This design was run with a modified .lib file in place of the original IHP SG13G2 PDK's. Gate delays, capacitances and power were changed (see the excerpt below), so these are not the results of the original IHP SG13G2. The PDK's .lef, .gds and wire RC files are unchanged.

$ cat config.mk
export PLATFORM = ihp-sg13g2
export DESIGN_NAME = controlador_conmutacion_baterias
export DESIGN_NICKNAME = d
export VERILOG_FILES = /design/src/rtl/baterias_pkg.sv /design/src/rtl/filtro_persistencia.sv /design/src/rtl/controlador_conmutacion_baterias.sv
export SDC_FILE = /design/constraint.sdc
export NUM_CORES = 1
export LEC_CHECK = 0
export BUFFER_PORTS_ARGS = -buffer_cell sg13g2_buf_2
export CORE_UTILIZATION = 56
export DETAILED_ROUTE_END_ITERATION = 12
export LIB_FILES = /design/modified/sg13g2_stdcell_typ_1p20V_25C.lib
export PLACE_DENSITY = 0.87
export SLEW_MARGIN = 20
export SYNTH_ARGS = -nofsm -noshare
export SYNTH_HDL_FRONTEND = slang
export SYNTH_SLANG_ARGS = --single-unit
$ cat constraint.sdc
create_clock -name clk -period 1.2 [get_ports clk]
set_input_delay 0.24 -clock clk [delete_from_list [all_inputs] [get_ports clk]]
set_output_delay 0.24 -clock clk [all_outputs]
set_load 0.1 [all_outputs]
$ cat src/rtl/baterias_pkg.sv
// Shared types and defaults for the two-battery supply sequencer.
// Charge levels are 4-bit codes from the charge-sensing front end.
package baterias_pkg;

    localparam int ANCHO_CARGA        = 4;
    localparam int UMBRAL_BAJO_DEF    = 2;
    localparam int CICLOS_FILTRO_DEF  = 4;
    localparam int CICLOS_MUERTOS_DEF = 2;

    localparam logic [1:0] BATERIA_NINGUNA = 2'd0;
    localparam logic [1:0] BATERIA_1       = 2'd1;
    localparam logic [1:0] BATERIA_2       = 2'd2;

    typedef enum logic [2:0] {
        ESPERA     = 3'd0,
        CON_B1     = 3'd1,
        CON_B2     = 3'd2,
        CONMUTANDO = 3'd3,
        SIN_CARGA  = 3'd4
    } estado_t;

    // A battery is usable only strictly above the low threshold.
    function automatic logic carga_ok(input logic [ANCHO_CARGA-1:0] carga, input int umbral);
        return int'(carga) > umbral;
    endfunction

endpackage

$ cat src/rtl/filtro_persistencia.sv
// Saturating counter of consecutive true samples. The expired flag rises on the
// sample that completes the run, so the caller can act on that very edge.
module filtro_persistencia #(
    parameter int CICLOS = 4
) (
    input  logic clk,
    input  logic rst,
    input  logic limpiar,
    input  logic muestra,
    output logic expirado
);

    localparam logic [3:0] CUENTA_MAX    = 4'(CICLOS);
    localparam logic [3:0] CUENTA_EXPIRA = 4'(CICLOS - 1);

    logic [3:0] cuenta_reg;
    logic [3:0] cuenta_next;

    always_comb begin
        cuenta_next = cuenta_reg;
        if (limpiar || !muestra) begin
            cuenta_next = '0;
        end else if (cuenta_reg < CUENTA_MAX) begin
            cuenta_next = cuenta_reg + 4'd1;
        end
    end

    // Must not depend on limpiar: the owner derives limpiar from this flag.
    assign expirado = muestra && (cuenta_reg >= CUENTA_EXPIRA);

    always_ff @(posedge clk) begin
        if (rst) begin
            cuenta_reg <= '0;
        end else begin
            cuenta_reg <= cuenta_next;
        end
    end

endmodule

$ cat src/rtl/controlador_conmutacion_baterias.sv
// Selects which of two batteries feeds the load, with filtered low detection,
// break-before-make dead time, manual switch requests and a depletion alarm.
module controlador_conmutacion_baterias
    import baterias_pkg::*;
#(
    parameter int UMBRAL_BAJO    = UMBRAL_BAJO_DEF,
    parameter int CICLOS_FILTRO  = CICLOS_FILTRO_DEF,
    parameter int CICLOS_MUERTOS = CICLOS_MUERTOS_DEF,
    parameter int ANCHO_CONTADOR = 8
) (
    input  logic                      clk,
    input  logic                      rst,
    input  logic [3:0]                carga_bateria1,
    input  logic [3:0]                carga_bateria2,
    input  logic                      solicitud_cambio,
    output logic                      habilitar_b1,
    output logic                      habilitar_b2,
    output logic                      advertencia_bateria_1,
    output logic                      advertencia_bateria_2,
    output logic                      alarma_total,
    output logic [ANCHO_CONTADOR-1:0] contador_conmutaciones
);

    localparam logic [3:0] ULTIMO_MUERTO = 4'(CICLOS_MUERTOS - 1);

    estado_t                   estado_reg, estado_next;
    logic [1:0]                destino_reg, destino_next;
    logic [3:0]                muertos_reg, muertos_next;
    logic [ANCHO_CONTADOR-1:0] contador_reg, contador_next;
    logic                      hab_b1_reg, hab_b2_reg, alarma_reg;

    logic [ANCHO_CARGA-1:0] cargas [2];
    logic [1:0]             bateria_ok;
    logic                   activa_cero;
    logic                   otra_ok;
    logic                   muestra_filtro;
    logic                   limpiar_filtro;
    logic                   filtro_expirado;
    logic                   entra_conmutacion;

    assign cargas[0] = carga_bateria1;
    assign cargas[1] = carga_bateria2;

    // Per-battery qualification and zero-charge warnings, independent of state.
    generate
        for (genvar gi = 0; gi < 2; gi++) begin : g_bateria
            logic advertencia_reg;

            assign bateria_ok[gi] = carga_ok(cargas[gi], UMBRAL_BAJO);

            always_ff @(posedge clk) begin
                if (rst) begin
                    advertencia_reg <= 1'b0;
                end else begin
                    advertencia_reg <= (cargas[gi] == '0);
                end
            end
        end
    endgenerate

    assign advertencia_bateria_1 = g_bateria[0].advertencia_reg;
    assign advertencia_bateria_2 = g_bateria[1].advertencia_reg;

    // The single filter watches the active battery while connected and
    // watches for any usable battery while the load is unpowered.
    always_comb begin
        activa_cero    = 1'b0;
        otra_ok        = 1'b0;
        muestra_filtro = 1'b0;
        case (estado_reg)
            CON_B1: begin
                activa_cero    = (carga_bateria1 == '0);
                otra_ok        = bateria_ok[1];
                muestra_filtro = !bateria_ok[0];
            end
            CON_B2: begin
                activa_cero    = (carga_bateria2 == '0);
                otra_ok        = bateria_ok[0];
                muestra_filtro = !bateria_ok[1];
            end
            SIN_CARGA: begin
                muestra_filtro = bateria_ok[0] || bateria_ok[1];
            end
            default: ;
        endcase
    end

    filtro_persistencia #(
        .CICLOS (CICLOS_FILTRO)
    ) u_filtro (
        .clk      (clk),
        .rst      (rst),
        .limpiar  (limpiar_filtro),
        .muestra  (muestra_filtro),
        .expirado (filtro_expirado)
    );

    always_comb begin
        estado_next  = estado_reg;
        destino_next = destino_reg;
        muertos_next = muertos_reg;
        case (estado_reg)
            ESPERA: begin
                if (bateria_ok[0]) begin
                    estado_next = CON_B1;
                end else if (bateria_ok[1]) begin
                    estado_next = CON_B2;
                end else begin
                    estado_next = SIN_CARGA;
                end
            end
            CON_B1, CON_B2: begin
                // Expiry and request share one branch so a coincidence is one switch.
                if ((filtro_expirado || solicitud_cambio) && otra_ok) begin
                    estado_next  = CONMUTANDO;
                    destino_next = (estado_reg == CON_B1) ? BATERIA_2 : BATERIA_1;
                    muertos_next = '0;
                end else if (filtro_expirado && activa_cero) begin
                    estado_next = SIN_CARGA;
                end
            end
            CONMUTANDO: begin
                if (muertos_reg >= ULTIMO_MUERTO) begin
                    estado_next  = (destino_reg == BATERIA_1) ? CON_B1 : CON_B2;
                    muertos_next = '0;
                end else begin
                    muertos_next = muertos_reg + 4'd1;
                end
            end
            SIN_CARGA: begin
                if (filtro_expirado) begin
                    estado_next = bateria_ok[0] ? CON_B1 : CON_B2;
                end
            end
            default: begin
                estado_next = ESPERA;
            end
        endcase
    end

    // Every state entry starts the filter from zero.
    assign limpiar_filtro    = (estado_next != estado_reg);
    assign entra_conmutacion = (estado_next == CONMUTANDO) && (estado_reg != CONMUTANDO);

    always_comb begin
        contador_next = contador_reg;
        if (entra_conmutacion && (contador_reg != '1)) begin
            contador_next = contador_reg + ANCHO_CONTADOR'(1);
        end
    end

    always_ff @(posedge clk) begin
        if (rst) begin
            estado_reg   <= ESPERA;
            destino_reg  <= BATERIA_NINGUNA;
            muertos_reg  <= '0;
            contador_reg <= '0;
            hab_b1_reg   <= 1'b0;
            hab_b2_reg   <= 1'b0;
            alarma_reg   <= 1'b0;
        end else begin
            estado_reg   <= estado_next;
            destino_reg  <= destino_next;
            muertos_reg  <= muertos_next;
            contador_reg <= contador_next;
            hab_b1_reg   <= (estado_next == CON_B1);
            hab_b2_reg   <= (estado_next == CON_B2);
            alarma_reg   <= (estado_next == SIN_CARGA);
        end
    end

    assign habilitar_b1           = hab_b1_reg;
    assign habilitar_b2           = hab_b2_reg;
    assign alarma_total           = alarma_reg;
    assign contador_conmutaciones = contador_reg;

endmodule
$ cat ihp-sg13g2_excerpts/config.mk
# Excerpt of ihp-sg13g2/config.mk
# A value set with ?= is a default, which the design's own settings replace.
export DONT_USE_CELLS += \
sg13g2_lgcp_1 \
sg13g2_sighold \
sg13g2_slgcp_1 \
sg13g2_dfrbp_2
export MIN_ROUTING_LAYER    ?= Metal2
export MAX_ROUTING_LAYER    ?= Metal5
$ cat ihp-sg13g2_excerpts/tech.lef
# Excerpt of ihp-sg13g2/lef/sg13g2_tech.lef
LAYER Metal2
  TYPE ROUTING ;
  DIRECTION VERTICAL ;
  PITCH 0.48 ;
  WIDTH 0.20 ;
END Metal2
LAYER Metal3
  TYPE ROUTING ;
  DIRECTION HORIZONTAL ;
  PITCH 0.42 ;
  WIDTH 0.20 ;
END Metal3
LAYER Metal4
  TYPE ROUTING ;
  DIRECTION VERTICAL ;
  PITCH 0.48 ;
  WIDTH 0.20 ;
END Metal4
LAYER Metal5
  TYPE ROUTING ;
  DIRECTION HORIZONTAL ;
  PITCH 0.42 ;
  WIDTH 0.20 ;
END Metal5
# Excerpt of ihp-sg13g2/lef/sg13g2_stdcell.lef
SITE CoreSite
  CLASS CORE ;
  SIZE 0.48 BY 3.78 ;
END CoreSite
$ cat ihp-sg13g2_excerpts/setRC.tcl
# Excerpt of ihp-sg13g2/setRC.tcl
# Resistance in kohm and capacitance in pF, per um of wire. Final timing uses extracted values instead.
set_layer_rc -layer Metal2 -resistance 2.53519E-03 -capacitance 1.69121E-04
set_layer_rc -layer Metal3 -resistance 1.54329E-03 -capacitance 1.82832E-04
set_layer_rc -layer Metal4 -resistance 6.31424E-04 -capacitance 1.66454E-04
set_layer_rc -layer Metal5 -resistance 6.84051E-04 -capacitance 8.57431E-05
set_wire_rc -signal -resistance 2.07259E-03 -capacitance 1.73072E-04
set_wire_rc -clock -resistance 2.48603E-03 -capacitance 1.44812E-04
$ cat ihp-sg13g2_excerpts/modified/cells.lib
/* Modified .lib (not the original IHP SG13G2 values) */
/* Excerpt of the modified library that the flow read. It holds, for a selection of cell families,
   the type with the most instances after synthesis. It also covers part of the worst setup path
   after layout. Some of that path's arcs have their delay table, with only the index points near
   the path's slews and loads. Where several tables fit an arc's edges, the slowest sets its delay;
   tables that set no delay on this path are left out. The other tables are samples, cut to their
   first index points. Everything else is left out. */
/* /design/modified/sg13g2_stdcell_typ_1p20V_25C.lib (modified) */
library (sg13g2_stdcell_typ_1p20V_25C) {
  delay_model : table_lookup;
  capacitive_load_unit (1,pf);
  leakage_power_unit : "1pW";
  time_unit : "1ns";
  voltage_unit : "1V";
  input_threshold_pct_fall : 50;
  input_threshold_pct_rise : 50;
  nom_voltage : 1.2;
  output_threshold_pct_fall : 50;
  output_threshold_pct_rise : 50;
  slew_lower_threshold_pct_fall : 20;
  slew_lower_threshold_pct_rise : 20;
  slew_upper_threshold_pct_fall : 80;
  slew_upper_threshold_pct_rise : 80;
  power_lut_template (POWER_7x7ds1) {
    variable_1 : input_transition_time;
    variable_2 : total_output_net_capacitance;
  }
  lu_table_template (TIMING_DELAY_7x7ds1) {
    variable_1 : input_net_transition;
    variable_2 : total_output_net_capacitance;
  }
  power_lut_template (passive_POWER_7x1ds1) {
    variable_1 : input_transition_time;
  }
  cell (sg13g2_a21oi_1) {
    area : 9.072;
    cell_leakage_power : 48.0803;
    pin (Y) {
      direction : "output";
      function : "!((A1*A2)+B1)";
      max_capacitance : 0.3;
      timing () {
        related_pin : "A1";
        timing_sense : negative_unate;
        timing_type : combinational;
        cell_rise (TIMING_DELAY_7x7ds1) {
          index_1 ("0.0186, 0.0966, 0.174");
          index_2 ("0.001, 0.0234");
          values ( \
            "0.032368, 0.123305", \
            "0.050127, 0.145702", \
            "0.0598483, 0.164532" \
          );
        }
      }
      internal_power () {
        related_pin : "B1";
        rise_power (POWER_7x7ds1) {
          index_1 ("0.0186, 0.0966");
          index_2 ("0.001, 0.0234");
          values ( \
            "0.00216068, 0.00259179", \
            "0.00210341, 0.00235201" \
          );
        }
      }
    }
    pin (A1) {
      direction : "input";
      capacitance : 0.00256183;
    }
    pin (A2) {
      direction : "input";
      capacitance : 0.00259207;
    }
    pin (B1) {
      direction : "input";
      capacitance : 0.00244655;
    }
  }
  cell (sg13g2_and2_1) {
    area : 9.072;
    cell_leakage_power : 85.3182;
    pin (X) {
      direction : "output";
      function : "(A*B)";
      max_capacitance : 0.3;
    }
    pin (A) {
      direction : "input";
      capacitance : 0.00241543;
    }
    pin (B) {
      direction : "input";
      capacitance : 0.00240931;
    }
  }
  cell (sg13g2_and3_2) {
    area : 12.7008;
    pin (X) {
      direction : "output";
      function : "(A*B*C)";
      max_capacitance : 0.6;
      timing () {
        related_pin : "C";
        timing_sense : positive_unate;
        timing_type : combinational;
        cell_fall (TIMING_DELAY_7x7ds1) {
          index_1 ("0.0186, 0.0966, 0.174");
          index_2 ("0.001, 0.0468");
          values ( \
            "0.0803294, 0.146018", \
            "0.120407, 0.186817", \
            "0.150009, 0.218278" \
          );
        }
      }
    }
    pin (A) {
      direction : "input";
      capacitance : 0.00242674;
    }
    pin (B) {
      direction : "input";
      capacitance : 0.00239776;
    }
    pin (C) {
      direction : "input";
      capacitance : 0.00240145;
    }
  }
  cell (sg13g2_buf_1) {
    area : 7.2576;
    pin (X) {
      direction : "output";
      function : "A";
      max_capacitance : 0.3;
      timing () {
        related_pin : "A";
        timing_sense : positive_unate;
        timing_type : combinational;
        cell_fall (TIMING_DELAY_7x7ds1) {
          index_1 ("0.0186, 0.0966");
          index_2 ("0.001, 0.0234, 0.039");
          values ( \
            "0.0353079, 0.072287, 0.0956586", \
            "0.0572725, 0.0952311, 0.118647" \
          );
        }
      }
    }
    pin (A) {
      direction : "input";
      capacitance : 0.00174281;
    }
  }
  cell (sg13g2_buf_8) {
    area : 23.5872;
    cell_leakage_power : 568.006;
    pin (X) {
      direction : "output";
      function : "A";
      max_capacitance : 2.4;
    }
    pin (A) {
      direction : "input";
      capacitance : 0.00659565;
    }
  }
  cell (sg13g2_dfrbpq_1) {
    area : 48.9888;
    cell_leakage_power : 209.312;
    pin (Q) {
      direction : "output";
      function : "IQ";
      max_capacitance : 0.3;
      timing () {
        related_pin : "CLK";
        timing_sense : non_unate;
        timing_type : rising_edge;
        cell_fall (TIMING_DELAY_7x7ds1) {
          index_1 ("0.0186, 0.0966");
          index_2 ("0.001, 0.0234");
          values ( \
            "0.140399, 0.190297", \
            "0.174624, 0.224636" \
          );
        }
      }
    }
    pin (CLK) {
      direction : "input";
      capacitance : 0.00196647;
      internal_power () {
        rise_power (passive_POWER_7x1ds1) {
          index_1 ("0.0186, 0.0966");
          values ( \
            "0.00894791, 0.00863501" \
          );
        }
      }
    }
    pin (D) {
      direction : "input";
      capacitance : 0.00100793;
    }
    pin (RESET_B) {
      direction : "input";
      capacitance : 0.00361153;
    }
    ff (IQ,IQN) {
      clear : "RESET_B'";
      clocked_on : "CLK";
      next_state : "D";
    }
  }
  cell (sg13g2_inv_1) {
    area : 5.4432;
    cell_leakage_power : 55.4428;
    pin (Y) {
      direction : "output";
      function : "!(A)";
      max_capacitance : 0.3;
      timing () {
        related_pin : "A";
        timing_sense : negative_unate;
        timing_type : combinational;
        cell_rise (TIMING_DELAY_7x7ds1) {
          index_1 ("0.0186, 0.0966, 0.174");
          index_2 ("0.001, 0.0234, 0.039");
          values ( \
            "0.0129558, 0.053485, 0.0807263", \
            "0.025095, 0.0802488, 0.108575", \
            "0.0311594, 0.101449, 0.133079" \
          );
        }
      }
    }
    pin (A) {
      direction : "input";
      capacitance : 0.0026954;
    }
  }
  cell (sg13g2_mux2_1) {
    area : 18.144;
    cell_leakage_power : 113.316;
    pin (X) {
      direction : "output";
      function : "(!S*A0)+(S*A1)";
      max_capacitance : 0.3;
      timing () {
        related_pin : "S";
        timing_sense : negative_unate;
        timing_type : combinational;
        when : "(A0 * !A1)";
        cell_fall (TIMING_DELAY_7x7ds1) {
          index_1 ("0.0186, 0.0966");
          index_2 ("0.001, 0.0234");
          values ( \
            "0.0900946, 0.133045", \
            "0.111795, 0.154698" \
          );
        }
      }
    }
    pin (A0) {
      direction : "input";
      capacitance : 0.002002;
    }
    pin (A1) {
      direction : "input";
      capacitance : 0.00207692;
    }
    pin (S) {
      direction : "input";
      capacitance : 0.00363622;
    }
  }
  cell (sg13g2_nand2_1) {
    area : 7.2576;
    cell_leakage_power : 48.7474;
    pin (Y) {
      direction : "output";
      function : "!(A*B)";
      max_capacitance : 0.3;
    }
    pin (A) {
      direction : "input";
      capacitance : 0.00196243;
    }
    pin (B) {
      direction : "input";
      capacitance : 0.00202512;
    }
  }
  cell (sg13g2_nand4_1) {
    area : 10.8864;
    pin (Y) {
      direction : "output";
      function : "!(A*B*C*D)";
      max_capacitance : 0.3;
      timing () {
        related_pin : "D";
        timing_sense : negative_unate;
        timing_type : combinational;
        cell_fall (TIMING_DELAY_7x7ds1) {
          index_1 ("0.0966, 0.174");
          index_2 ("0.001, 0.0234");
          values ( \
            "0.0598367, 0.159492", \
            "0.069575, 0.17239" \
          );
        }
      }
    }
    pin (A) {
      direction : "input";
      capacitance : 0.0019523;
    }
    pin (B) {
      direction : "input";
      capacitance : 0.00204703;
    }
    pin (C) {
      direction : "input";
      capacitance : 0.00205977;
    }
    pin (D) {
      direction : "input";
      capacitance : 0.00203955;
    }
  }
  cell (sg13g2_nor2_1) {
    area : 7.2576;
    cell_leakage_power : 46.4372;
    pin (Y) {
      direction : "output";
      function : "!(A+B)";
      max_capacitance : 0.3;
      timing () {
        related_pin : "B";
        timing_sense : negative_unate;
        timing_type : combinational;
        cell_rise (TIMING_DELAY_7x7ds1) {
          index_1 ("0.0186, 0.0966");
          index_2 ("0.001, 0.0234");
          values ( \
            "0.0350893, 0.166205", \
            "0.0577351, 0.201156" \
          );
        }
      }
      internal_power () {
        related_pin : "B";
        rise_power (POWER_7x7ds1) {
          index_1 ("0.0186, 0.0966");
          index_2 ("0.001, 0.0234, 0.039");
          values ( \
            "0.00150292, 0.00178403, 0.00178571", \
            "0.00144679, 0.0016136, 0.0016375" \
          );
        }
      }
    }
    pin (A) {
      direction : "input";
      capacitance : 0.00249336;
    }
    pin (B) {
      direction : "input";
      capacitance : 0.00239363;
    }
  }
  cell (sg13g2_o21ai_1) {
    area : 9.072;
    cell_leakage_power : 65.8528;
    pin (Y) {
      direction : "output";
      function : "!((A1+A2)*B1)";
      max_capacitance : 0.3;
      timing () {
        related_pin : "A1";
        timing_sense : negative_unate;
        timing_type : combinational;
        cell_rise (TIMING_DELAY_7x7ds1) {
          index_1 ("0.0186, 0.0966, 0.174");
          index_2 ("0.001, 0.0234, 0.039");
          values ( \
            "0.0668415, 0.223627, 0.330984", \
            "0.0953483, 0.256032, 0.363672", \
            "0.113884, 0.283765, 0.391799" \
          );
        }
      }
    }
    pin (A1) {
      direction : "input";
      capacitance : 0.00296696;
    }
    pin (A2) {
      direction : "input";
      capacitance : 0.00293973;
    }
    pin (B1) {
      direction : "input";
      capacitance : 0.00282447;
    }
  }
  cell (sg13g2_or4_2) {
    area : 16.3296;
    cell_leakage_power : 78.2391;
    pin (X) {
      direction : "output";
      function : "(A+B+C+D)";
      max_capacitance : 0.6;
      timing () {
        related_pin : "A";
        timing_sense : positive_unate;
        timing_type : combinational;
        cell_rise (TIMING_DELAY_7x7ds1) {
          index_1 ("0.0186, 0.0966, 0.174");
          index_2 ("0.001, 0.0468, 0.078");
          values ( \
            "0.0816006, 0.161004, 0.207578", \
            "0.129254, 0.20892, 0.255455", \
            "0.163944, 0.245501, 0.291734" \
          );
        }
      }
    }
    pin (A) {
      direction : "input";
      capacitance : 0.00241384;
    }
    pin (B) {
      direction : "input";
      capacitance : 0.00234542;
    }
    pin (C) {
      direction : "input";
      capacitance : 0.00231569;
    }
    pin (D) {
      direction : "input";
      capacitance : 0.00223538;
    }
  }
  cell (sg13g2_tiehi) {
    area : 7.2576;
    cell_leakage_power : 34.259;
    pin (L_HI) {
      direction : "output";
      function : "1";
    }
  }
  cell (sg13g2_xnor2_1) {
    area : 14.5152;
    cell_leakage_power : 153.866;
    pin (Y) {
      direction : "output";
      function : "!(A^B)";
      max_capacitance : 0.3;
      timing () {
        related_pin : "A";
        timing_sense : non_unate;
        timing_type : combinational;
        cell_rise (TIMING_DELAY_7x7ds1) {
          index_1 ("0.0186, 0.0966, 0.174");
          index_2 ("0.001, 0.0234");
          values ( \
            "0.0571159, 0.195736", \
            "0.0860347, 0.229512", \
            "0.104, 0.258685" \
          );
        }
      }
    }
    pin (A) {
      direction : "input";
      capacitance : 0.00432878;
    }
    pin (B) {
      direction : "input";
      capacitance : 0.003918;
    }
  }
}
# results with the modified .lib
Use of the excerpt's cells after synthesis
Instances and area: dfrbpq_1 (number 22, area of all instances 1077.8 um^2); nor2_1 (number 18, area of all instances 130.6 um^2); nand2_1 (number 16, area of all instances 116.1 um^2); a21oi_1 (number 14, area of all instances 127.0 um^2); inv_1 (number 11, area of all instances 59.9 um^2); o21ai_1 (number 9, area of all instances 81.6 um^2); and2_1 (number 8, area of all instances 72.6 um^2); nand4_1 (number 5, area of all instances 54.4 um^2); mux2_1 (number 3, area of all instances 54.4 um^2); buf_8 (number 2, area of all instances 47.2 um^2); or4_2 (number 2, area of all instances 32.7 um^2); buf_1 (number 2, area of all instances 14.5 um^2); xnor2_1 (number 1, area of all instances 14.5 um^2); and3_2 (number 1, area of all instances 12.7 um^2); tiehi (number 1, area of all instances 7.3 um^2); types not in the excerpt (20) (number 53, area of all instances 622.3 um^2); all cells (number 168, area of all instances 2525.6 um^2).

Slew, load and delay along the final worst setup path
Loads are pin plus wire capacitance. Wire resistance can move a delay away from a plain table lookup.

Kind: register to register. Clock arrival at the launching flip-flop: 0.1200 ns.

Arcs: dfrbpq_1 (pins CLK -> Q, edge in and out rise -> fall, wire delay to the input 0.0000 ns, input transition 0.0366 ns, load 0.0219 pF, cell delay 0.1948 ns, output arrival 0.3149 ns); nand2b_1 (pins A_N -> Y, edge in and out fall -> fall, wire delay to the input 0.0000 ns, input transition 0.0681 ns, load 0.0230 pF, cell delay 0.0974 ns, output arrival 0.4123 ns); nor2_1 (pins B -> Y, edge in and out fall -> rise, wire delay to the input 0.0004 ns, input transition 0.0789 ns, load 0.0136 pF, cell delay 0.1319 ns, output arrival 0.5445 ns); nand4_1 (pins D -> Y, edge in and out rise -> fall, wire delay to the input 0.0002 ns, input transition 0.1316 ns, load 0.0123 pF, cell delay 0.1152 ns, output arrival 0.6599 ns); and3_2 (pins C -> X, edge in and out fall -> fall, wire delay to the input 0.0001 ns, input transition 0.0920 ns, load 0.0350 pF, cell delay 0.1667 ns, output arrival 0.8267 ns); buf_1 (pins A -> X, edge in and out fall -> fall, wire delay to the input 0.0009 ns, input transition 0.0693 ns, load 0.0206 pF, cell delay 0.0823 ns, output arrival 0.9099 ns); nor3_2 (pins B -> Y, edge in and out fall -> rise, wire delay to the input 0.0002 ns, input transition 0.0484 ns, load 0.0066 pF, cell delay 0.0984 ns, output arrival 1.0085 ns); mux2_1 (pins S -> X, edge in and out rise -> fall, wire delay to the input 0.0001 ns, input transition 0.0835 ns, load 0.0016 pF, cell delay 0.1093 ns, output arrival 1.1179 ns).

Arrival time: 1.1179 ns. Required time: 1.2238 ns. Setup slack: 0.1059 ns.

# results with the modified .lib
==> run metrics <==
outcome=finished clean; Max-slew headroom=about nine tenths; Initial Utilization=58.9%; sequential area share after synthesis=42.7%; chip width=102 microns; via count=approximately 1,300; GR Util Metal3=between 8 and 9%; DRC viols=0; Num CTS Buffers=5; clock net sink count=22; post-synthesis simple-gate area fraction=37.0%; first drt pass iteration count=4; vias in the first global route=roughly 1,300; PD cells=516 nW/um^2; # setup viols final=0; Fin Hold WS=approximately 0.23 ns; Ys Warns=1; Mapped Cells=~170; Metal2 Track Usage GR=around a fifth; #FFs+latches synth=22; Metal4 GRT Util=less than 1%; Distinct cells, synth=35; DR vias/cell=5.98; busiest grt layer=Metal2; Pleak=57.0 nW; Mapped Area=roughly 2500 sq um; post-CTS setup repair buffer count=0; Worst-Margin Slew=around 0.27 ns; fin cells=around 220; die area=~10,000 sq um; commonest cells after routing, fill and taps aside=buf_2 (30), tiehi (22), dfrbpq_1 (21); WP data required=roughly 1.2 ns; antenna violations before repair=0; share of the synthesized area in the top cell type=~43%; Longest Clk Path Bufs=2; nets=between 200 and 250; dpl cells=around 210; Worst Clk Skew=0.00365 ns; largest net degree at the start of global routing=9; Peak Freq=between 900 and 1000 MHz; crit path DAT=roughly 1.1 ns; routability-driven placement congestion ratio=0.507; Compound-Gate Fraction of Synth Area=approximately 11%; Yosys top cell by area=dfrbpq_1; min Tclk post-route=1.09 ns; worst path buffer plus inverter count=1; clock root cell=buf_2; Core Util, Final=about two thirds; DRT iter0 DRCs=175; antenna cells=0; Worst VDD drop=4.67 mV; worst skew pair latency=roughly 0.12 ns; slowest stage cell, crit path=dfrbpq_1; prevailing post-synth register cell=dfrbpq_1; Post-Syn Area per Cell=around 15 sq um; max-fanout violation count=0; max_cap viols=0; Synth area leaders=dfrbpq_1 (43%), nor2_1 (5.2%), a21oi_1 (5.0%), nand2_1 (4.6%), nand3_1 (3.2%); Routed Antenna Nets=0; CP Class=reg2reg; tapcell count=0; fillers=214; Critical Path End Type=flop; Hold Buf Count CTS=0; IO buf count=23; Startpoint Class=flop; worst-path cell chain=nand2b_1, nor2_1, nand4_1, and3_2, buf_1, nor3_2, mux2_1; CORE AREA=4290 sq um; row cnt=17; DP HPWL=approximately 3.8 mm; gr ovfl total=0; WL final=around 4.7 mm; Tcrit/Tclk final=91.2%; layout cell share with drive strength beyond 1=19.9%; Routed WL per cell=approximately 21 microns; Final Hold Viols=0; first-pass GRT wire length=7.85 mm; multiplexer share of the synthesized area=approximately 2.2%; setup TNS=0 ns; max reg flops=8; Clock H-tree levels=2; Crit path max-delay family=simple AND/OR/NAND/NOR gates; largest family of logic cells by synthesized area=simple AND/OR/NAND/NOR gates; Layout area overhead=15.6%; most common cell after layout, fill and taps aside=buf_2; y dimension of the die=slightly above 100 microns; unrepaired setup endpoints after global routing=false; Worst Hold Class=reg2reg; Worst path max stage delay=between 0.15 and 0.2 ns; Clock transition at path regs=0.04 ns; CTS tree=built; gr usage total=about 6.8%; CP max FO=7; Power, Total=0.00151 W; xor/xnor share of the synthesized area=under 10%; post-cts sizing count=0; io pins=24; Slew Viols, Final=0
[kinds of logic after synthesis]
logic type | Yosys count
DFF | 22
xor gates and xnor gates | 2
buffers and inverters | 17
muxes | 3
and+or+nand+nor | 95
other | 1
AOI/OAI and AO/OA | 28
[stage by stage]
| stage | cell area [sq um] | setup slack (ns) |
|---|---|---|
| after global placement | 2850 | 0.109 |
| after global routing | 2920 | 0.0192 |
| after detailed placement | 2850 | 0.0574 |
| after CTS | 2920 | 0.0582 |
| after floorplan | 2680 | 0.0136 |
| final | 2920 | 0.106 |
[final cells by class]
type | instances | area [sq um] | share of cell area (%)
multi-input cells | 128 | 1290 | 44.2
flip-flops and latches | 22 | 1080 | 37.0
repair buffers | 30 | 259 | 8.89
tie cells | 22 | 160 | 5.47
clock buffers | 8 | 70.8 | 2.42
inverters | 11 | 59.9 | 2.05
[worst paths after layout]
check / startpoint / endpoint / slack (ns) / cells after the start
max reg2reg: estado_reg[1]$_SDFF_PP0_ / contador_conmutaciones[2]$_SDFFE_PP0P_ / 0.11 / 7
min reg2reg: destino_reg[1]$_SDFFE_PP0P_ / destino_reg[1]$_SDFFE_PP0P_ / 0.23 / 2
min: destino_reg[1]$_SDFFE_PP0P_ / destino_reg[1]$_SDFFE_PP0P_ / 0.23 / 2
max: estado_reg[1]$_SDFF_PP0_ / contador_conmutaciones[2]$_SDFFE_PP0P_ / 0.11 / 7
[synthesized netlist by cell type (3+ instances only)]
| library cell | count |
|---|---|
| nand2_1 | 16 |
| nand2b_1 | 4 |
| nor3_1 | 4 |
| inv_1 | 11 |
| dfrbpq_1 | 22 |
| nor2_1 | 18 |
| nor4_1 | 7 |
| a21o_1 | 3 |
| mux2_1 | 3 |
| and3_1 | 5 |
| nand3_1 | 9 |
| o21ai_1 | 9 |
| and2_1 | 8 |
| nor3_2 | 5 |
| nand4_1 | 5 |
| a21oi_1 | 14 |
[report_power, final]
part           switching [W]  internal (W)
registers          0.0000236      0.000864
clock network       0.000132      0.000134
logic               0.000241      0.000110
total               0.000397       0.00111
[worst register-to-register path: stages, from the launching register on]
cell and delay, ns:
dfrbpq_1 0.19, nand2b_1 0.10, nor2_1 0.13, nand4_1 0.12, and3_2 0.17, buf_1 0.08, nor3_2 0.10, mux2_1 0.11
[metal layers]
| metal | routed length, microns | share of wire [%] |
|---|---|---|
| Metal3 | 1850 | 39 |
| Metal5 | 17 | 0.36 |
| Metal4 | 378 | 8.0 |
| Metal2 | 2490 | 53 |
(Power assumes the default switching activity.)
